## config.mk

```make
export PLATFORM = asap7
export DESIGN_NAME = hangman_engine
export DESIGN_NICKNAME = d
export VERILOG_FILES = /design/src/rtl/hangman_pkg.sv /design/src/rtl/hangman_match.sv /design/src/rtl/hangman_engine.sv
export SDC_FILE = /design/constraint.sdc
export NUM_CORES = 1
export LEC_CHECK = 0
export BUFFER_PORTS_ARGS = -buffer_cell BUFx3_ASAP7_75t_R
export CELL_PAD_IN_SITES_DETAIL_PLACEMENT = 0
export CELL_PAD_IN_SITES_GLOBAL_PLACEMENT = 1
export CORE_ASPECT_RATIO = 1.5
export CORE_UTILIZATION = 48
export CORNER = BC
export DETAILED_ROUTE_END_ITERATION = 10
export PLACE_DENSITY = 0.95
export SETUP_SLACK_MARGIN = 40.0
export SYNTH_ARGS = -nofsm -noshare
export SYNTH_HDL_FRONTEND = slang
export SYNTH_SLANG_ARGS = --single-unit
```

## constraint.sdc

```tcl
# times in ps, capacitances in fF
create_clock -name clk -period 600 [get_ports clk]
set_input_delay 120 -clock clk [delete_from_list [all_inputs] [get_ports clk]]
set_output_delay 120 -clock clk [all_outputs]
set_load 1 [all_outputs]
```

## src/rtl/hangman_pkg.sv

```systemverilog
// Shared definitions for the hangman engine: state encoding and letter-code constants.
package hangman_pkg;

  localparam int unsigned CHAR_W_DEFAULT = 5;
  localparam int unsigned CODE_NONE      = 0;
  localparam int unsigned CODE_A         = 1;
  localparam int unsigned CODE_Z         = 26;

  typedef enum logic [2:0] {
    ST_IDLE  = 3'd0,
    ST_LOAD  = 3'd1,
    ST_GUESS = 3'd2,
    ST_CHECK = 3'd3,
    ST_WIN   = 3'd4,
    ST_LOSE  = 3'd5
  } state_t;

endpackage

```

## src/rtl/hangman_match.sv

```systemverilog
// Compares one letter against every position of the secret word in parallel.
module hangman_match #(
  parameter int unsigned WORD_LEN = 5,
  parameter int unsigned CHAR_W   = 5
) (
  input  logic [WORD_LEN*CHAR_W-1:0] word,
  input  logic [CHAR_W-1:0]          letter,
  output logic [WORD_LEN-1:0]        match
);

  always_comb begin
    match = '0;
    for (int unsigned i = 0; i < WORD_LEN; i++) begin
      match[i] = (word[i*CHAR_W +: CHAR_W] == letter);
    end
  end

endmodule

```

## src/rtl/hangman_engine.sv

```systemverilog
// Hangman game controller: loads a secret word, scores guesses, tracks revealed
// letters and remaining misses, and reports win/lose.
module hangman_engine
  import hangman_pkg::*;
#(
  parameter int unsigned WORD_LEN     = 5,
  parameter int unsigned CHAR_W       = CHAR_W_DEFAULT,
  parameter int unsigned MAX_TRIES    = 7,
  parameter int unsigned REPEAT_COSTS = 0
) (
  input  logic                               clk,
  input  logic                               rst,
  input  logic                               start,
  input  logic                               word_valid,
  input  logic [WORD_LEN*CHAR_W-1:0]         word,
  input  logic                               char_valid,
  input  logic [CHAR_W-1:0]                  char_in,
  output logic                               char_ready,
  output logic [WORD_LEN-1:0]                guessed_mask,
  output logic [$clog2(MAX_TRIES+1)-1:0]     tries_left,
  output logic                               hit,
  output logic                               miss,
  output logic                               dup,
  output logic                               bad,
  output logic                               win,
  output logic                               lose,
  output logic                               busy
);

  localparam int unsigned TRY_W = $clog2(MAX_TRIES + 1);

  state_t                       state_q, state_d;
  logic [WORD_LEN-1:0]          mask_q, mask_d;
  logic [TRY_W-1:0]             tries_q, tries_d, tries_dec;
  logic [WORD_LEN*CHAR_W-1:0]   word_q, word_d;
  logic [CHAR_W-1:0]            letter_q, letter_d;
  logic [WORD_LEN-1:0]          match;
  logic                         letter_ok;
  logic                         hit_c, miss_c, dup_c, bad_c;

  hangman_match #(
    .WORD_LEN (WORD_LEN),
    .CHAR_W   (CHAR_W)
  ) u_match (
    .word   (word_q),
    .letter (letter_q),
    .match  (match)
  );

  assign letter_ok = (letter_q >= CHAR_W'(CODE_A)) && (letter_q <= CHAR_W'(CODE_Z));
  assign tries_dec = (tries_q == '0) ? '0 : tries_q - TRY_W'(1);

  always_ff @(posedge clk) begin
    if (rst) begin
      state_q  <= ST_IDLE;
      mask_q   <= '0;
      tries_q  <= TRY_W'(MAX_TRIES);
      word_q   <= '0;
      letter_q <= CHAR_W'(CODE_NONE);
    end else begin
      state_q  <= state_d;
      mask_q   <= mask_d;
      tries_q  <= tries_d;
      word_q   <= word_d;
      letter_q <= letter_d;
    end
  end

  // Next-state and result pulses; start preempts everything, including a pending check.
  always_comb begin
    state_d  = state_q;
    mask_d   = mask_q;
    tries_d  = tries_q;
    word_d   = word_q;
    letter_d = letter_q;
    hit_c    = 1'b0;
    miss_c   = 1'b0;
    dup_c    = 1'b0;
    bad_c    = 1'b0;
    if (start) begin
      state_d = ST_LOAD;
      mask_d  = '0;
      tries_d = TRY_W'(MAX_TRIES);
    end else begin
      case (state_q)
        ST_LOAD: begin
          if (word_valid) begin
            word_d  = word;
            state_d = ST_GUESS;
          end
        end
        ST_GUESS: begin
          if (char_valid) begin
            letter_d = char_in;
            state_d  = ST_CHECK;
          end
        end
        ST_CHECK: begin
          state_d = ST_GUESS;
          if (!letter_ok) begin
            bad_c = 1'b1;
          end else if (match == '0) begin
            miss_c  = 1'b1;
            tries_d = tries_dec;
            if (tries_dec == '0) state_d = ST_LOSE;
          end else if ((match & ~mask_q) != '0) begin
            hit_c  = 1'b1;
            mask_d = mask_q | match;
            if (&mask_d) state_d = ST_WIN;
          end else begin
            dup_c = 1'b1;
            if (REPEAT_COSTS != 0) begin
              tries_d = tries_dec;
              if (tries_dec == '0) state_d = ST_LOSE;
            end
          end
        end
        ST_IDLE, ST_WIN, ST_LOSE: ;
        default: state_d = ST_IDLE;
      endcase
    end
  end

  // Result pulses are suppressed while reset is applied so an interrupted check stays silent.
  assign hit  = hit_c  & ~rst;
  assign miss = miss_c & ~rst;
  assign dup  = dup_c  & ~rst;
  assign bad  = bad_c  & ~rst;

  assign char_ready   = (state_q == ST_GUESS);
  assign busy         = (state_q == ST_LOAD) || (state_q == ST_GUESS) || (state_q == ST_CHECK);
  assign win          = (state_q == ST_WIN);
  assign lose         = (state_q == ST_LOSE);
  assign guessed_mask = mask_q;
  assign tries_left   = tries_q;

endmodule

```

## asap7_excerpts/config.mk

```make
# From asap7/config.mk (excerpt)
# The design's config.mk overrides what is set with ?=.
export DONT_USE_CELLS          = *x1p*_ASAP7* *xp*_ASAP7*
export DONT_USE_CELLS          += SDF* ICG*
export IO_PLACER_H             ?= M4
export IO_PLACER_V             ?= M5
export PLACE_DENSITY ?= 0.60
export MIN_ROUTING_LAYER       ?= M2
export MIN_CLK_ROUTING_LAYER   ?= M4
export MAX_ROUTING_LAYER       ?= M7
```

## asap7_excerpts/tech.lef

```lef
# From asap7/lef/asap7_tech_1x_201209.lef (excerpt)
LAYER M1
  TYPE ROUTING ;
  DIRECTION VERTICAL ;
  PITCH 0.036 ;
  WIDTH 0.018 ;
END M1
LAYER M2
  TYPE ROUTING ;
  DIRECTION HORIZONTAL ;
  WIDTH 0.018 ;
  PITCH 0.045 0.036 ;
END M2
LAYER M3
  TYPE ROUTING ;
  DIRECTION VERTICAL ;
  PITCH 0.036 ;
  WIDTH 0.018 ;
END M3
LAYER M4
  TYPE ROUTING ;
  DIRECTION HORIZONTAL ;
  PITCH 0.048 ;
  WIDTH 0.024 ;
END M4
LAYER M5
  TYPE ROUTING ;
  DIRECTION VERTICAL ;
  PITCH 0.048 ;
  WIDTH 0.024 ;
END M5
LAYER M6
  TYPE ROUTING ;
  DIRECTION HORIZONTAL ;
  PITCH 0.064 ;
  WIDTH 0.032 ;
END M6
LAYER M7
  TYPE ROUTING ;
  DIRECTION VERTICAL ;
  PITCH 0.064 ;
  WIDTH 0.032 ;
  TYPE ROUTING ;
  DIRECTION VERTICAL ;
END M7
# From asap7/lef/asap7sc7p5t_28_R_1x_220121a.lef (excerpt)
SITE asap7sc7p5t
  CLASS CORE ;
  SIZE 0.054 BY 0.270 ;
END asap7sc7p5t
```

## asap7_excerpts/setRC.tcl

```tcl
# From asap7/setRC.tcl (excerpt)
# Resistance in kohm and capacitance in fF, per um of wire. Final timing uses extracted values instead.
set_layer_rc -layer M2 -resistance 4.62311E-02 -capacitance 1.84542E-01
set_layer_rc -layer M3 -resistance 3.63251E-02 -capacitance 1.53955E-01
set_layer_rc -layer M4 -resistance 2.03083E-02 -capacitance 1.89434E-01
set_layer_rc -layer M5 -resistance 1.93005E-02 -capacitance 1.71593E-01
set_layer_rc -layer M6 -resistance 1.18619E-02 -capacitance 1.76146E-01
set_layer_rc -layer M7 -resistance 1.25311E-02 -capacitance 1.47030E-01
set_wire_rc -signal -resistance 3.23151E-02 -capacitance 1.73323E-01
set_wire_rc -clock -resistance 5.13971E-02 -capacitance 1.44549E-01
```

## asap7_excerpts/cells.lib

```liberty
/* An excerpt, not the whole library; the values are those that the flow read. It holds, for a
   selection of cell families, the type with the most total area after synthesis of the first run.
   It also covers part of the worst setup path after layout of the first run. Some of that path's
   arcs have their delay table, with only the index points near the path's slews and loads. Further
   tables are examples, with their first few index points only. All files have the units and
   conditions of the first. Everything else is left out. */
/* asap7/lib/NLDM/asap7sc7p5t_INVBUF_RVT_FF_nldm_220122.lib.gz */
library (asap7sc7p5t_INVBUF_RVT_FF_nldm_211120) {
  delay_model : table_lookup;
  capacitive_load_unit (1,ff);
  leakage_power_unit : "1pW";
  time_unit : "1ps";
  voltage_unit : "1V";
  nom_temperature : 0;
  nom_voltage : 0.77;
  operating_conditions (PVT_0P77V_0C) {
    process : 1;
    temperature : 0;
    voltage : 0.77;
  }
  lu_table_template (delay_template_7x7_x1) {
    variable_1 : input_net_transition;
    variable_2 : total_output_net_capacitance;
  }
  cell (BUFx3_ASAP7_75t_R) {
    area : 0.08748;
    pin (Y) {
      direction : output;
      function : "A";
      max_capacitance : 92.16;
      timing () {
        related_pin : "A";
        timing_sense : positive_unate;
        timing_type : combinational;
        cell_fall (delay_template_7x7_x1) {
          index_1 ("5, 10");
          index_2 ("1.44, 2.88, 5.76");
          values ( \
            "12.1753, 13.7857, 16.5021", \
            "13.7892, 15.4008, 18.1104" \
          );
        }
      }
    }
    pin (A) {
      direction : input;
      capacitance : 0.693513;
    }
  }
}
/* asap7/lib/NLDM/asap7sc7p5t_OA_RVT_FF_nldm_211120.lib.gz */
library (asap7sc7p5t_OA_RVT_FF_nldm_211120) {
  cell (OA211x2_ASAP7_75t_R) {
    area : 0.11664;
    leakage_power () {
      value : 109.87;
    }
    pin (Y) {
      direction : output;
      function : "(A1 * B * C) + (A2 * B * C)";
      max_capacitance : 92.16;
    }
    pin (A1) {
      direction : input;
      capacitance : 0.541166;
    }
    pin (A2) {
      direction : input;
      capacitance : 0.570419;
    }
    pin (B) {
      direction : input;
      capacitance : 0.437017;
    }
    pin (C) {
      direction : input;
      capacitance : 0.447261;
    }
  }
}
/* asap7/lib/NLDM/asap7sc7p5t_SIMPLE_RVT_FF_nldm_211120.lib.gz */
library (asap7sc7p5t_SIMPLE_RVT_FF_nldm_250407) {
  lu_table_template (delay_template_7x7) {
    variable_1 : input_net_transition;
    variable_2 : total_output_net_capacitance;
  }
  cell (AND2x2_ASAP7_75t_R) {
    area : 0.08748;
    pin (Y) {
      direction : output;
      function : "(A * B)";
      max_capacitance : 92.16;
      timing () {
        related_pin : "A";
        timing_sense : positive_unate;
        timing_type : combinational;
        cell_fall (delay_template_7x7) {
          index_1 ("20, 40");
          index_2 ("1.44, 2.88, 5.76");
          values ( \
            "19.8157, 22.0731, 25.917", \
            "25.0816, 27.4386, 31.3662" \
          );
        }
      }
    }
    pin (A) {
      direction : input;
      capacitance : 0.565527;
    }
    pin (B) {
      direction : input;
      capacitance : 0.577011;
    }
  }
  cell (NAND2x1_ASAP7_75t_R) {
    area : 0.08748;
    cell_leakage_power : 73.0228;
    leakage_power () {
      value : 73.0228;
    }
    pin (Y) {
      direction : output;
      function : "(!A) + (!B)";
      max_capacitance : 46.08;
    }
    pin (A) {
      direction : input;
      capacitance : 1.07898;
    }
    pin (B) {
      direction : input;
      capacitance : 1.08055;
    }
  }
  cell (NOR2x1_ASAP7_75t_R) {
    area : 0.08748;
    pin (Y) {
      direction : output;
      function : "(!A * !B)";
      max_capacitance : 46.08;
      timing () {
        related_pin : "B";
        timing_sense : negative_unate;
        timing_type : combinational;
        cell_fall (delay_template_7x7) {
          index_1 ("5, 10, 20");
          index_2 ("1.44, 2.88");
          values ( \
            "7.58798, 11.061", \
            "9.07232, 12.5792", \
            "11.4265, 15.6103" \
          );
        }
      }
    }
    pin (A) {
      direction : input;
      capacitance : 1.08944;
    }
    pin (B) {
      direction : input;
      capacitance : 1.10419;
    }
  }
  cell (OR5x1_ASAP7_75t_R) {
    area : 0.11664;
    pin (Y) {
      direction : output;
      function : "(A) + (B) + (C) + (D) + (E)";
      max_capacitance : 46.08;
      timing () {
        related_pin : "B";
        timing_sense : positive_unate;
        timing_type : combinational;
        cell_fall (delay_template_7x7) {
          index_1 ("5, 10, 20, 40");
          index_2 ("1.44, 2.88, 5.76");
          values ( \
            "30.7983, 35.9428, 44.4365", \
            "31.7457, 36.8997, 45.3924", \
            "33.8186, 38.9584, 47.469", \
            "37.9151, 43.0967, 51.6327" \
          );
        }
      }
    }
    pin (A) {
      direction : input;
      capacitance : 0.56734;
    }
    pin (B) {
      direction : input;
      capacitance : 0.522478;
    }
    pin (C) {
      direction : input;
      capacitance : 0.520474;
    }
    pin (D) {
      direction : input;
      capacitance : 0.52088;
    }
    pin (E) {
      direction : input;
      capacitance : 0.561649;
    }
  }
  cell (XOR2x2_ASAP7_75t_R) {
    area : 0.16038;
    cell_leakage_power : 157.72;
    leakage_power () {
      value : 157.72;
    }
    pin (Y) {
      direction : output;
      function : "(A * !B) + (!A * B)";
      max_capacitance : 92.16;
      timing () {
        related_pin : "B";
        timing_sense : non_unate;
        timing_type : combinational;
        cell_rise (delay_template_7x7) {
          index_1 ("80, 160, 320");
          index_2 ("1.44, 2.88");
          values ( \
            "39.2371, 41.8523", \
            "48.7828, 51.403", \
            "63.5591, 66.2051" \
          );
        }
      }
    }
    pin (A) {
      direction : input;
      capacitance : 0.995826;
    }
    pin (B) {
      direction : input;
      capacitance : 1.08174;
    }
  }
}
/* asap7/lib/NLDM/asap7sc7p5t_SEQ_RVT_FF_nldm_220123.lib */
library (asap7sc7p5t_SEQ_RVT_FF_nldm_220123) {
  lu_table_template (delay_template_7x7) {
    variable_1 : input_net_transition;
    variable_2 : total_output_net_capacitance;
  }
  power_lut_template (passive_power_template_7x1) {
    variable_1 : input_transition_time;
  }
  cell (DFFHQNx1_ASAP7_75t_R) {
    area : 0.2916;
    leakage_power () {
      value : 150.698;
    }
    pin (QN) {
      direction : output;
      function : "IQN";
      max_capacitance : 46.08;
      timing () {
        related_pin : "CLK";
        timing_sense : non_unate;
        timing_type : rising_edge;
        cell_rise (delay_template_7x7) {
          index_1 ("20, 40");
          index_2 ("11.52, 23.04, 46.08");
          values ( \
            "71.7458, 102.15, 162.447", \
            "75.4545, 105.863, 166.15" \
          );
        }
      }
    }
    pin (CLK) {
      direction : input;
      capacitance : 0.52201;
      internal_power () {
        when : "(!D * !QN)";
        fall_power (passive_power_template_7x1) {
          index_1 ("5, 10");
          values ( \
            "0.729938, 0.724046" \
          );
        }
      }
    }
    pin (D) {
      direction : input;
      capacitance : 0.62135;
    }
    ff (IQN,IQNN) {
      clocked_on : "CLK";
      next_state : "!D";
    }
  }
}
```

## Word-level counts from Yosys, hierarchy flattened

Index checks and enable logic that the tools add are counted.

- Muxes and demuxes: 27
- Shifts and indexed selects: 0
- Bitwise logic cells: 11
- $mul: 0
- $add $sub $neg: 1
- Reduce and logical (&&, ||, !) cells: 17
- Equal/unequal tests: 15
- Divide/modulo/power cells: 0
- $lt $le $gt $ge: 2

Operators with widths:

| kind | count |
|---|---|
| $eq A5 B5 Y1 | 5 |
| $mux W3 | 8 |
| $mux W1 | 18 |
| $reduce_and A3 Y1 | 5 |
| $pmux W3 S4 | 1 |
| $logic_not A3 Y1 | 3 |
| $eq A3 B2 Y1 const B | 2 |
| $eq A3 B3 Y1 const B | 2 |
| $ne A2 B2 Y1 const B | 3 |
| $ne A3 B3 Y1 const B | 2 |
| $and A5 B5 Y5 | 1 |
| $ge A5 B1 Y1 const B | 1 |
| $le A5 B5 Y1 const B | 1 |
| $logic_not A5 Y1 | 1 |
| $not A5 Y5 | 1 |
| $or A5 B5 Y5 | 1 |
| $reduce_and A5 Y1 | 1 |
| $reduce_bool A5 Y1 | 1 |
| $and A1 B1 Y1 | 4 |
| $not A1 Y1 | 4 |
| $reduce_and A4 Y1 | 1 |
| $eq A3 B1 Y1 const B | 1 |
| $reduce_or A3 Y1 | 1 |
| $sub A3 B1 Y3 const B | 1 |
| 3 further kinds | 4 |

- Word-level logic and storage cells: 79
- Memory bits (read-only): 0
- Register bits after elaboration: 41
- RAM bits: 0
- Bits in latches: 0
- Output and inout bits: 16
- Memories: 0
- Bits of input ports: 35

## Depth between registers and ports, before layout

Gate-level depths: netlist of the first run.

- Depth after elaboration: 9
- Gate-level depth with buffers: 7
- Gate-level depth less buffers: 6

## By module

Synthesis of the first run repeated with hierarchy kept, for this count alone.

- Cell total of the unflattened synthesis: 253
- Area total of the unflattened synthesis: 34.394 sq um

Modules (own cells, without submodules):

| module | times used | seq. area each (sq um) | area each (sq um) | cells each |
|---|---|---|---|---|
| hangman_engine | 1 | 11.956 | 28.344 | 218 |
| hangman_match | 1 | 0.000 | 6.051 | 35 |

## Least setup slack after synthesis of the first run

No wires, ideal clock.

- Path kind: input port to output port
- From: input port rst
- To: output port dup
- Stages on the path: 4
- Arrival time: 192.9 ps
- Required time: 480.0 ps
- Path buffers: 0
- Path slack: 287.1 ps
- Cell sequence: NOR2x1 -> AND2x2 -> AND2x2 -> AND2x2

- Cells in the longest elaborated chain, start to end: 2

Ends and longest elaborated chain:

| what | line | RTL |
|---|---|---|
| start: declaration | hangman_engine.sv:12 | `input logic rst,` |
| $not A1 Y1 | hangman_engine.sv:127 | `assign dup = dup_c & ~rst;` |
| $and A1 B1 Y1 | hangman_engine.sv:127 |  |
| end: declaration | hangman_engine.sv:23 | `output logic dup,` |

Every way passes these cells.

## Worst setup path after layout of the first run

- From: register letter_q[4]
- To: output port dup

- Cells in the longest elaborated chain, start to end: 9

Ends and longest elaborated chain:

| what | line | RTL |
|---|---|---|
| start: declaration | hangman_engine.sv:36 | `logic [CHAR_W-1:0] letter_q, letter_d;` |
| start signal: assignment | hangman_engine.sv:59 | `letter_q <= CHAR_W'(CODE_NONE);` |
| start signal: assignment | hangman_engine.sv:65 | `letter_q <= letter_d;` |
| $eq A5 B5 Y1 | hangman_match.sv:14 | `match[i] = (word[i*CHAR_W +: CHAR_W] == letter);` |
| $and A5 B5 Y5 | hangman_engine.sv:106 | `end else if ((match & ~mask_q) != '0) begin` |
| $reduce_bool A5 Y1 | hangman_engine.sv:106 |  |
| $mux W1 | hangman_engine.sv:106 |  |
| $mux W1 | hangman_engine.sv:102 | `end else if (match == '0) begin` |
| $mux W1 (*) | hangman_engine.sv:100 | `if (!letter_ok) begin` |
| $mux W1 (*) | hangman_engine.sv:85 | `case (state_q)` |
| $mux W1 (*) | hangman_engine.sv:80 | `if (start) begin` |
| $and A1 B1 Y1 (*) | hangman_engine.sv:127 |  |

Mark *: on every way between the ends. The rest lies on a longest branch, timed or not.

## The excerpt's cells in the synthesized netlist of the first run

Instances and area:

| library cell | count | total area (sq um) |
|---|---|---|
| DFFHQNx1 | 41 | 11.956 |
| OA211x2 | 31 | 3.616 |
| NAND2x1 | 37 | 3.237 |
| XOR2x2 | 11 | 1.764 |
| NOR2x1 | 7 | 0.612 |
| AND2x2 | 5 | 0.437 |
| OR5x1 | 2 | 0.233 |
| types not in the excerpt (26) | 102 | 11.445 |
| all cells | 236 | 33.301 |

## Cell delays on the worst setup path of the routed design of the first run

Extracted parasitics: loads include the wires, and delays are computed at the effective capacitance, not at the whole load.

- Path kind: flip-flop to output port
- Launch clock arrival: 40.1 ps

Arcs:

| library cell | pins | edge in and out | input wire delay (ps) | input transition (ps) | load (fF) | arc delay (ps) | arrival at the output (ps) |
|---|---|---|---|---|---|---|---|
| DFFHQNx1 | CLK to QN | rise to rise | 0.0 | 27.7 | 11.79 | 72.4 | 112.4 |
| XOR2x2 | B to Y | rise to rise | 3.5 | 80.6 | 0.69 | 37.9 | 153.9 |
| OR4x1 | D to Y | rise to rise | 0.1 | 8.0 | 1.95 | 15.6 | 169.6 |
| NOR2x1 | B to Y | rise to fall | 0.2 | 14.6 | 2.78 | 13.6 | 183.3 |
| OR5x1 | B to Y | fall to fall | 0.2 | 18.9 | 3.06 | 39.0 | 222.5 |
| AND2x2 | A to Y | fall to fall | 0.5 | 24.3 | 2.44 | 22.4 | 245.5 |
| AND2x2 | B to Y | fall to fall | 0.2 | 10.1 | 0.82 | 14.6 | 260.3 |
| BUFx3 | A to Y | fall to fall | 0.1 | 5.7 | 1.12 | 12.0 | 272.4 |

- Arrival time: 272.5 ps
- Required time: 480.0 ps
- Path slack: 207.5 ps

==> metrics, run 1 <==
status complete, no violations; maximum clock insertion buffer count 2; Seq/Total Area, Yosys 35.9%; kind of end point of the critical path output port; Area growth, synth to finish 16.9%; maxcap violations 0; WL/cell 1.57 µm; asr flop ratio synth 0%; Peak VDD IR 1.13 mV; Final Hold Viols 0; Clk pin slew, worst setup/hold paths 28 ps; largest family of logic cells by synthesized area simple AND/OR/NAND/NOR gates; Vias/cell 6.19; I/O Pins 51; detailed-route via count around 2200; crit path DAT roughly 270 ps; Num CTS Buffers 5; Crit Path Category reg -> out; DRT Wirelength 552 µm; die width 8.80 µm; Mapped Area 33.3 µm²; DP Area 38.3 µm²; Static Leak approximately 0.025 µW; Cells after Synth 236; xor/xnor share of the synthesized area 13.8%; DRT M2 WL 197 µm; # clock sinks 41; Fmax 2550 MHz; Post-synth top flop DFFHQNx1; post-CTS setup buffer count 0; worst path required time 480 ps; fillcell total 360; Hold Crit Class reg -> reg; largest net degree at the start of global routing 51; most common cell after layout, fill and taps aside BUFx3; vias in the first global route 2171; Critical-path top delay cell DFFHQNx1; simple-gate share of the synthesized area 23.9%; first-pass GRT wire length 927 µm; Worst path max stage delay approximately 72 ps; Initial Utilization 49.4%; actual slew at the worst max-slew pin 127 ps; WL M4 45 µm; Final #Nets approximately 310; Crit Path Max Fanout 9; Routed Antenna Nets 0; min Tclk post-route 392 ps; Die H 12.2 µm; die footprint 107 µm²; fin crit share 65.4%; Syn Nets 271; fin area 38.9 µm²; post-synthesis compound-gate area fraction 19.4%; Placeable Area 67.4 µm²; DRT Pass-1 Iters 2; Clock Latency Late Sink ~40 ps; grt total ovfl 0; clk_skew 3.77 ps; Slew Limit Headroom 60.3%; commonest cells after routing, fill and taps aside 51 x BUFx3, 41 x DFFHQNx1, 37 x NAND2x1; GRT Overall Usage approximately 6.7%; DR iter-0 viols 44; hold_buf cts 0; Syn Area/Cell 0.141 µm²; pins over their slew limit 0; cts repair resizes 0; share of cells above drive strength 1 45.7%; CP most frequent cell AND2x2; Root Driver BUFx2; DRC 0; Yosys cell types 33; area leader, netlist DFFHQNx1; hpwl dp between 400 and 500 µm; Area contributors post-synth DFFHQNx1 36%, OA211x2 11%, NAND2x1 9.7%; Critical Path, Cell by Cell XOR2x2 -> OR4x1 -> NOR2x1 -> OR5x1 -> AND2x2 -> AND2x2 -> BUFx3; unrepaired setup endpoints after global routing false; H-tree depth 2; Synth top area share a little over a third; crit start category flop; PwrDens 4910 mW/mm²; Ant. Diodes 0; Ys Warns 1; CTS tree done; WL M3 273 µm; setup TNS 0 ps; Final Setup Violations 0; adder-cell share of the synthesized area 0%; global placer's final weighted congestion 0.539; row count 37; #FFs+latches synth between 40 and 50; Buffers on Ports 50
[power breakdown]
part / switching (µW) / internal [µW] / leakage (µW)
sequential: 2.65 / 105 / 0.00662
clock: 34.3 / 18.3 / 0.000397
combinational: 12.2 / 18.2 / 0.0185
[final cells by class]
class	count	area (µm²)	area share, %
flip-flops and latches	41	12.0	30.7
well taps	74	2.16	5.54
multi-input cells	162	19.0	48.9
repair buffers	51	4.46	11.5
clock buffers	7	0.554	1.42
inverters	16	0.700	1.80
clock inverters	1	0.0729	0.187
[synthesized netlist by cell type (2+ instances only)]
library cell / number
AO32x1: 5
NOR3x1: 2
OR4x1: 3
OR3x1: 7
AND2x2: 5
NOR2x1: 7
XNOR2x1: 8
OAI21x1: 2
DFFHQNx1: 41
AND4x1: 2
BUFx2: 12
BUFx6f: 5
AND3x1: 8
OR5x1: 2
AND5x1: 3
INVx1: 16
NAND2x1: 37
XNOR2x2: 9
AND5x2: 2
OA21x2: 4
AO21x1: 4
OA211x2: 31
XOR2x2: 11
[per-stage QoR]
stage	std cells	setup slack, ps	total power [µW]	util (%)	hold slack (ps)
after floorplan	236	287	134	-	39.2
after global placement	344	253	142	56.8	41.2
after detailed placement	344	251	143	56.8	40.9
after CTS	352	207	191	57.8	42.2
after global routing	352	197	196	57.8	43.7
final	352	208	191	57.8	42.3
[worst max-delay path: cells and delay by family, from the launching register on]
kind	cells	cell delay, ps
xor gates and xnor gates	1	38
and+or+nand+nor	5	105
DFF	1	72
buffers and inverters	1	12
[sequential cells by signal, indices dropped and copies added (netlist names)]
register	cells
state_q	3
guessed_mask	5
word_q	25
letter_q	5
tries_left	3
[worst paths after layout]
check | start | endpoint | slack [ps] | depth (start not counted)
max | letter_q[4] | dup | 208 | 7
min | tries_left[2] | tries_left[2] | 42 | 1
max reg2reg | letter_q[1] | state_q[0] | 366 | 6
min reg2reg | tries_left[2] | tries_left[2] | 42 | 1
[logic make-up (layout without fill, tap and decap cells)]
kind of cell / after synthesis / after routing
and+or+nand+nor: 80 / 80
AOI/OAI and AO/OA: 54 / 54
DFF: 41 / 41
buffers and inverters: 33 / 75
xor gates and xnor gates: 28 / 28
[metal layers]
layer / up-vias / global-route usage, % / share of wire, %
M2: 1138 / 13.1 / 36
M3: 103 / 13.2 / 49
M1: 904 / - / -
M5: 0 / 3.94 / 6.3
M4: 33 / 2.88 / 8.2
M7: - / 0 / 0
M6: 0 / 0 / 0
No activity file was read; power rests on OpenSTA's default activity.
==> run 2, diff against run 1 <==
--- a/config.mk
+++ b/config.mk
@@ -5,14 +5,15 @@
 export SDC_FILE = /design/constraint.sdc
 export NUM_CORES = 1
 export LEC_CHECK = 0
+export ABC_AREA = 1
 export BUFFER_PORTS_ARGS = -buffer_cell BUFx3_ASAP7_75t_R
 export CELL_PAD_IN_SITES_DETAIL_PLACEMENT = 0
 export CELL_PAD_IN_SITES_GLOBAL_PLACEMENT = 1
 export CORE_ASPECT_RATIO = 1.5
-export CORE_UTILIZATION = 48
+export CORE_UTILIZATION = 45
 export CORNER = BC
 export DETAILED_ROUTE_END_ITERATION = 10
-export PLACE_DENSITY = 0.95
+export PLACE_DENSITY = 0.94
 export SETUP_SLACK_MARGIN = 40.0
 export SYNTH_ARGS = -nofsm -noshare
 export SYNTH_HDL_FRONTEND = slang
==> constraint.sdc (replaced) <==
# times in ps, capacitances in fF
create_clock -name clk -period 390 [get_ports clk]
set_input_delay 78 -clock clk [delete_from_list [all_inputs] [get_ports clk]]
set_output_delay 78 -clock clk [all_outputs]
set_load 1 [all_outputs]
==> run 2 against run 1 <==
Effect of this change:
- worst hold slack worse by 1.4 ps
- first-iteration DRC count is 4.5% higher
- largest power group unchanged
- clock-buffer cell count is 1 lower
- utilization is 4.6 points lower
- sequential power is 54% higher
==> metrics, run 2 <==
Final Hold Viols 0 (unchanged); Sw Share 26.8% (was 25.7%); Clk pin slew, worst setup/hold paths 19 ps (was 28 ps); Syn Area/Cell 0.132 µm² (was 0.141 µm²); crit start category flop (unchanged); Static Leak 0.0296 µW (was 0.0255 µW); Crit Path Max Fanout 8 (was 9); WL/cell 1.49 µm (was 1.57 µm); PwrDens 7560 mW/mm² (was 4910 mW/mm²); Final Setup Violations 0 (unchanged); Peak VDD IR 2.35 mV (was 1.13 mV); crit path launch letter_q[4] (unchanged); Post-synth top flop DFFHQNx1 (unchanged); share of cells above drive strength 1 40.0% (was 45.7%); worst path required time 312 ps (was 480 ps); Mapped Area 37.7 µm² (was 33.3 µm²); first-pass GRT wire length 1040 µm (was 927 µm); maxcap violations 0 (unchanged); Largest register FFs 25 (unchanged); Biggest register word_q (unchanged); die footprint 125 µm² (was 107 µm²); post-CTS setup buffer count 0 (unchanged); DRC 0 (unchanged); Vias/cell 5.59 (was 6.19); kind of end point of the critical path output port (unchanged); Root Driver BUFx4 (was BUFx2); die width 9.48 µm (was 8.80 µm); pins over their slew limit 0 (unchanged); Clock Latency Late Sink 43 ps (was 41 ps); Min-Delay Endpoint state_q[0] (was tries_left[2]); Pint 243 µW (was 142 µW); status complete, no violations (unchanged); most common cell in the netlist DFFHQNx1 (unchanged); Area contributors post-synth DFFHQNx1 32%, NOR2x1 8.8%, AND2x2 7.9% (was DFFHQNx1 36%, OA211x2 11%, NAND2x1 9.7%); area leader, netlist DFFHQNx1 (unchanged); # clock sinks 41 (unchanged); most common cell after layout, fill and taps aside BUFx3 (unchanged); Hold Path Depth 2 (was 1); global placer's final weighted congestion 0.557 (was 0.539); Seq/Total Area, Yosys 31.7% (was 35.9%); Synth top area share 31.7% (was 35.9%); Fmax 2960 MHz; commonest cells after routing, fill and taps aside 51 x BUFx3, 41 x DFFHQNx1, 38 x NOR2x1 (was 51 x BUFx3, 41 x DFFHQNx1, 37 x NAND2x1); DRT Pass-1 Iters 3 (was 2); reg-to-reg slack, setup 154 ps (was 366 ps); Comb power frac 18.3% (was 15.9%); reg2reg end word_q[12] (was state_q[0]); row count 41 (was 37); H-tree depth 2 (unchanged); vias in the first global route 2396 (was 2171); Yosys cell types 32 (was 33); DRT Wirelength 615 µm (was 552 µm); Initial Utilization 45.8% (was 49.4%); #FFs+latches synth 41 (unchanged); hpwl dp 511 µm (was 430 µm); hold_buf cts 0 (unchanged); Hold Crit Class in -> reg (was reg -> reg); Num CTS Buffers 5 (unchanged); Area growth, synth to finish 16.3% (was 16.9%); Slew Limit Headroom 56.5% (was 60.3%); Syn Nets 321 (was 271); DR iter-0 viols 46 (was 44); HP Start rst (was tries_left[2]); Ys Warns 1 (unchanged); actual slew at the worst max-slew pin 139 ps (was 127 ps); Crit Path Category reg -> out (unchanged); Flop pwr share 49.9% (was 56.6%); synth cell count leaders 41 x DFFHQNx1, 38 x NOR2x1, 34 x AND2x2, 32 x AO21x1, 23 x INVx1 (was 41 x DFFHQNx1, 37 x NAND2x1, 31 x OA211x2, 16 x INVx1, 12 x BUFx2); worst slack, placed 98.6 ps (was 251 ps); maximum clock insertion buffer count 2 (unchanged); setup TNS 0 ps (unchanged); Routed Antenna Nets 0 (unchanged); min Tclk post-route 338 ps; Ant. Diodes 0 (unchanged); Cells after Synth 286 (was 236); CTS tree done (unchanged); detailed-route via count 2304 (was 2178); fin crit share between 80% and 90%; cts repair resizes 0 (unchanged); largest net degree at the start of global routing 51 (unchanged); NetSw 89.0 µW (was 49.1 µW); final worst slack 52.0 ps (was 208 ps); GRT Overall Usage 6.50% (was 6.73%); R2R cell count 7 (was 6); clock network power share 31.9% (was 27.5%); unrepaired setup endpoints after global routing false (unchanged); Buffers on Ports 50 (unchanged); clk_skew 2.86 ps (was 3.77 ps); FF-to-FF Start state_q[0] (was letter_q[1]); grt total ovfl 0 (unchanged); Final #Nets 364 (was 312); crit path DAT 260 ps (was 273 ps); Die H 13.2 µm (was 12.2 µm); asr flop ratio synth 0% (unchanged); I/O Pins 51 (unchanged); Placeable Area 82.5 µm² (was 67.4 µm²)
## run 2: cell types whose count changed in the layout (fill, tap and decap cells not counted), moves of 7 or more
cell / before / now
NOR2x1: 7 / 38
AND2x2: 5 / 34
NAND2x1: 37 / 8
AO21x1: 4 / 32
OA211x2: 31 / 4
NOR2x2: 0 / 11
XOR2x1: 0 / 10
XOR2x2: 11 / 2
INVx1: 16 / 23
## run 2: cell type report
cell class | instances | area [µm²]
Fill cell | 424 | 38.6
Tap cell | 82 | 2.39
Clock inverter | 2 | 0.146
Clock buffer | 6 | 0.744
Sequential cell | 41 | 12.0
Multi-Input combinational cell | 204 | 23.0
Timing Repair Buffer | 51 | 4.46
Inverter | 26 | 1.20
## run 2: how the worst max path moves through the flow
| stage | to | depth (start not counted) |
|---|---|---|
| floorplan | dup | 9 |
| global placement | hit | 10 |
| detailed placement | hit | 9 |
| CTS | hit | 9 |
| global route | dup | 10 |
| finish | hit | 9 |
## run 2: per-stage QoR
step | power [µW] | util, % | cell area, µm² | cells | hold slack, ps
floorplan | 219 | - | 37.7 | 286 | 46.3
global placement | 232 | 52.1 | 43.0 | 404 | 47.5
detailed placement | 233 | 52.1 | 43.0 | 404 | 49.3
CTS | 334 | 53.2 | 43.9 | 412 | 39.6
global route | 340 | 53.2 | 43.9 | 412 | 38.8
finish | 332 | 53.2 | 43.9 | 412 | 40.9
## run 2: power by group through the flow
| stage | logic (µW) | registers [µW] | clock network (µW) |
|---|---|---|---|
| finish | 60.6 | 166 | 106 |
| global route | 63.4 | 166 | 111 |
| global placement | 60.4 | 172 | 0 |
| CTS | 61.1 | 166 | 107 |
| detailed placement | 61.0 | 172 | 0 |
| floorplan | 47.6 | 171 | 0 |
## run 2: worst max-delay path, cell delays in order (launching register included)
cell and delay (ps):
DFFHQNx1 69, XOR2x1 33, NOR2x2 13, NAND3x1 13, NAND3x2 19, NOR2x2 12
INVx1 10, AND2x2 17, AND3x1 18, BUFx3 13
## run 2: routing by layer
layer / track usage, % / wire length [µm] / share of wire (%) / up-vias
M4: 2.09 / 39 / 6.3 / 40
M3: 13.7 / 326 / 53 / 92
M7: 0 / 0 / 0 / -
M6: 0 / 0 / 0 / 0
M5: 3.43 / 40 / 6.5 / 0
M1: - / - / - / 959
M2: 12.4 / 209 / 34 / 1213
## run 2: cell families (layout without fill, tap and decap cells)
logic type | Yosys count | in the layout | share of synthesized area, %
simple gates | 126 | 126 | 35.8
compound gates | 53 | 53 | 13.7
flops | 41 | 41 | 31.7
xor+xnor | 25 | 25 | 11.4
buf+inv | 41 | 85 | 7.42
==> run 3, diff against run 2 <==
--- a/config.mk
+++ b/config.mk
@@ -10,10 +10,11 @@
 export CELL_PAD_IN_SITES_DETAIL_PLACEMENT = 0
 export CELL_PAD_IN_SITES_GLOBAL_PLACEMENT = 1
 export CORE_ASPECT_RATIO = 1.5
-export CORE_UTILIZATION = 45
+export CORE_UTILIZATION = 46
 export CORNER = BC
+export CTS_BUF_LIST = BUFx8_ASAP7_75t_R
 export DETAILED_ROUTE_END_ITERATION = 10
-export PLACE_DENSITY = 0.94
+export PLACE_DENSITY = 0.95
 export SETUP_SLACK_MARGIN = 40.0
 export SYNTH_ARGS = -nofsm -noshare
 export SYNTH_HDL_FRONTEND = slang
==> constraint.sdc (replaced) <==
# times in ps, capacitances in fF
create_clock -name clk -period 390 [get_ports clk]
set_input_delay 78 -clock clk [delete_from_list [all_inputs] [get_ports clk]]
set_output_delay 78 -clock clk [all_outputs]
set_load 0.5 [all_outputs]
==> run 3 against run 2 <==
Effect of this change:
- maximum frequency rose by 2.8%
- first-iteration DRC count is 11% higher
- critical path type unchanged
- combinational power barely moved
- largest power group unchanged
==> metrics, run 3 (synthesis gave the netlist of run 2 again) <==
unrepaired setup endpoints after global routing false (unchanged); placed cells 403 (was 404); vias in the first global route 2359 (was 2396); Clk pin slew, worst setup/hold paths 12 ps (was 19 ps); H-tree depth 2 (unchanged); hold_buf cts 0 (unchanged); DRT Wirelength 613 µm (was 615 µm); Placeable Area 79.3 µm² (was 82.5 µm²); detailed-route via count 2283 (was 2304); fin crit share 84.3% (was 86.7%); register area 12.0 µm² (unchanged); maximum clock insertion buffer count 2 (unchanged); Final Hold Viols 0 (unchanged); final worst slack 61.1 ps (was 52.0 ps); Initial Utilization 47.6% (was 45.8%); CP most frequent cell NOR2x2 (unchanged); I/O Pins 51 (unchanged); Crit path max-delay family simple AND/OR/NAND/NOR gates (unchanged); Hold Crit Class in -> reg (unchanged); Multi-input gate area 23.0 µm² (unchanged); Final Setup Violations 0 (unchanged); die width 9.40 µm (was 9.48 µm); row count 40 (was 41); worst path required time 312 ps (about the same); setup TNS 0 ps (unchanged); DR iter-0 viols 51 (was 46); Critical-path top delay cell DFFHQNx1 (unchanged); min Tclk post-route 329 ps (was 338 ps); Largest register FFs 25 (unchanged); cts repair resizes 0 (unchanged); Worst Setup EP hit (unchanged); Root Driver BUFx8 (was BUFx4); crit start category flop (unchanged); Final Non-Filler Cells 411 (was 412); largest net degree at the start of global routing 31 (was 51); Static Leak 0.0300 µW (was 0.0296 µW); Fmax 3040 MHz (was 2960 MHz); DRC 0 (unchanged); most common cell after layout, fill and taps aside BUFx3 (unchanged); die footprint 123 µm² (was 125 µm²); crit path DAT 251 ps (was 260 ps); Crit Path Category reg -> out (unchanged); reg2reg end word_q[18] (was word_q[12]); Worst path max stage delay 68 ps (was 69 ps); Comb power frac 17.2% (was 18.3%); Critical Path, Cell by Cell XOR2x1 -> NOR2x2 -> NAND3x1 -> NAND3x2 -> NOR2x2 -> INVx1 -> AND2x2 -> AND3x1 -> BUFx3 (unchanged); kind of end point of the critical path output port (unchanged); clock network power share 35.6% (was 31.9%); Stages on worst setup path 9 (unchanged); Num CTS Buffers 5 (unchanged); Crit Path Max Fanout 8 (unchanged); maxcap violations 0 (unchanged); DRT Pass-1 Iters 3 (unchanged); commonest cells after routing, fill and taps aside 52 x BUFx3, 41 x DFFHQNx1, 38 x NOR2x1 (was 51 x BUFx3, 41 x DFFHQNx1, 38 x NOR2x1); Ant. Diodes 0 (unchanged); Routed Antenna Nets 0 (unchanged); reg-to-reg slack, setup 151 ps (was 154 ps); worst slack, placed 101 ps (was 98.6 ps); clk_skew 1.67 ps (was 2.86 ps); post-CTS setup buffer count 0 (unchanged); FF-to-FF Start state_q[0] (unchanged); WL/cell 1.49 µm (about the same); grt total ovfl 0 (unchanged); actual slew at the worst max-slew pin 142 ps (was 139 ps); share of cells above drive strength 1 39.9% (was 40.0%); GRT Overall Usage 6.53% (was 6.50%); Die H 13.1 µm (was 13.2 µm); WP buf/inv 2 (unchanged); Sw Share 25.0% (was 26.8%); # clock sinks 41 (unchanged); crit path launch letter_q[4] (unchanged); pins over their slew limit 0 (unchanged); fillcell total 422 (was 424); Clock Latency Late Sink 37 ps (was 43 ps); NetSw 88.4 µW (was 89.0 µW); hpwl dp 508 µm (was 511 µm); Flop pwr share 47.2% (was 49.9%); first-pass GRT wire length 1010 µm (was 1040 µm); status complete, no violations (unchanged); Area growth, synth to finish 17.1% (was 16.3%); Final #Nets 365 (was 364); Biggest register word_q (unchanged); PwrDens 7990 mW/mm² (was 7560 mW/mm²); Vias/cell 5.55 (was 5.59); Pint 265 µW (was 243 µW); Buffers on Ports 50 (unchanged); Slew Limit Headroom 55.5% (was 56.5%); CTS tree done (unchanged); global placer's final weighted congestion 0.548 (was 0.557); R2R cell count 7 (unchanged); Peak VDD IR 2.72 mV (was 2.35 mV)
[run 3: cell types whose count changed in the layout (fill, tap and decap cells not counted), sizes merged]
cell	before	now
BUF	57	58
[run 3: per-layer routing]
layer / vias up / GRT usage [%] / part of all wire, % / wire length [µm]
M5: 0 / 3.14 / 5.7 / 35
M6: 0 / 0 / 0 / 0
M1: 961 / - / - / -
M3: 86 / 14.3 / 52 / 321
M7: - / 0 / 0 / 0
M4: 39 / 2.17 / 7.0 / 43
M2: 1197 / 12.2 / 35 / 213
[run 3: cell type report]
class                           instances  area share [%]
Timing Repair Buffer                   52            10.3
Tap cell                               80            5.28
Multi-Input combinational cell        204            52.0
Sequential cell                        41            27.1
Clock buffer                            6            2.38
Clock inverter                          2           0.264
Inverter                               26            2.71
[run 3: worst reg2reg max path: stages, from the launching register on]
cell and delay [ps]:
DFFHQNx1 44, INVx1 27, AND3x1 27, AND3x1 48, BUFx3 46, NOR2x1 15, AO21x1 17, AND2x2 15
[run 3: how the worst min path moves through the flow]
stage / from / end / slack [ps] / depth (start not counted)
4_1_cts: rst / state_q[0] / 47 / 2
3_3_place_gp: tries_left[2] / tries_left[2] / 48 / 2
3_5_place_dp: tries_left[2] / tries_left[2] / 49 / 2
5_1_grt: rst / state_q[0] / 46 / 2
2_1_floorplan: tries_left[2] / tries_left[2] / 46 / 2
6_report: rst / state_q[0] / 47 / 2
[run 3: per-stage QoR]
step / hold slack (ps) / utilization [%] / power [µW] / cell area [µm²]
3_3_place_gp: 47.5 / 54.2 / 232 / 43.0
4_1_cts: 46.8 / 55.7 / 355 / 44.2
6_report: 47.1 / 55.7 / 353 / 44.2
3_5_place_dp: 48.6 / 54.2 / 232 / 43.0
5_1_grt: 46.4 / 55.7 / 361 / 44.2
2_1_floorplan: 46.3 / - / 219 / 37.7
[run 3: power groups by stage]
stage,Sequential [µW],Clock [µW],Combinational (µW)
after floorplan,171,0,47.5
after global routing,167,132,63.2
final,167,126,60.7
after CTS,167,127,61.0
after global placement,172,0,60.5
after detailed placement,172,0,60.8
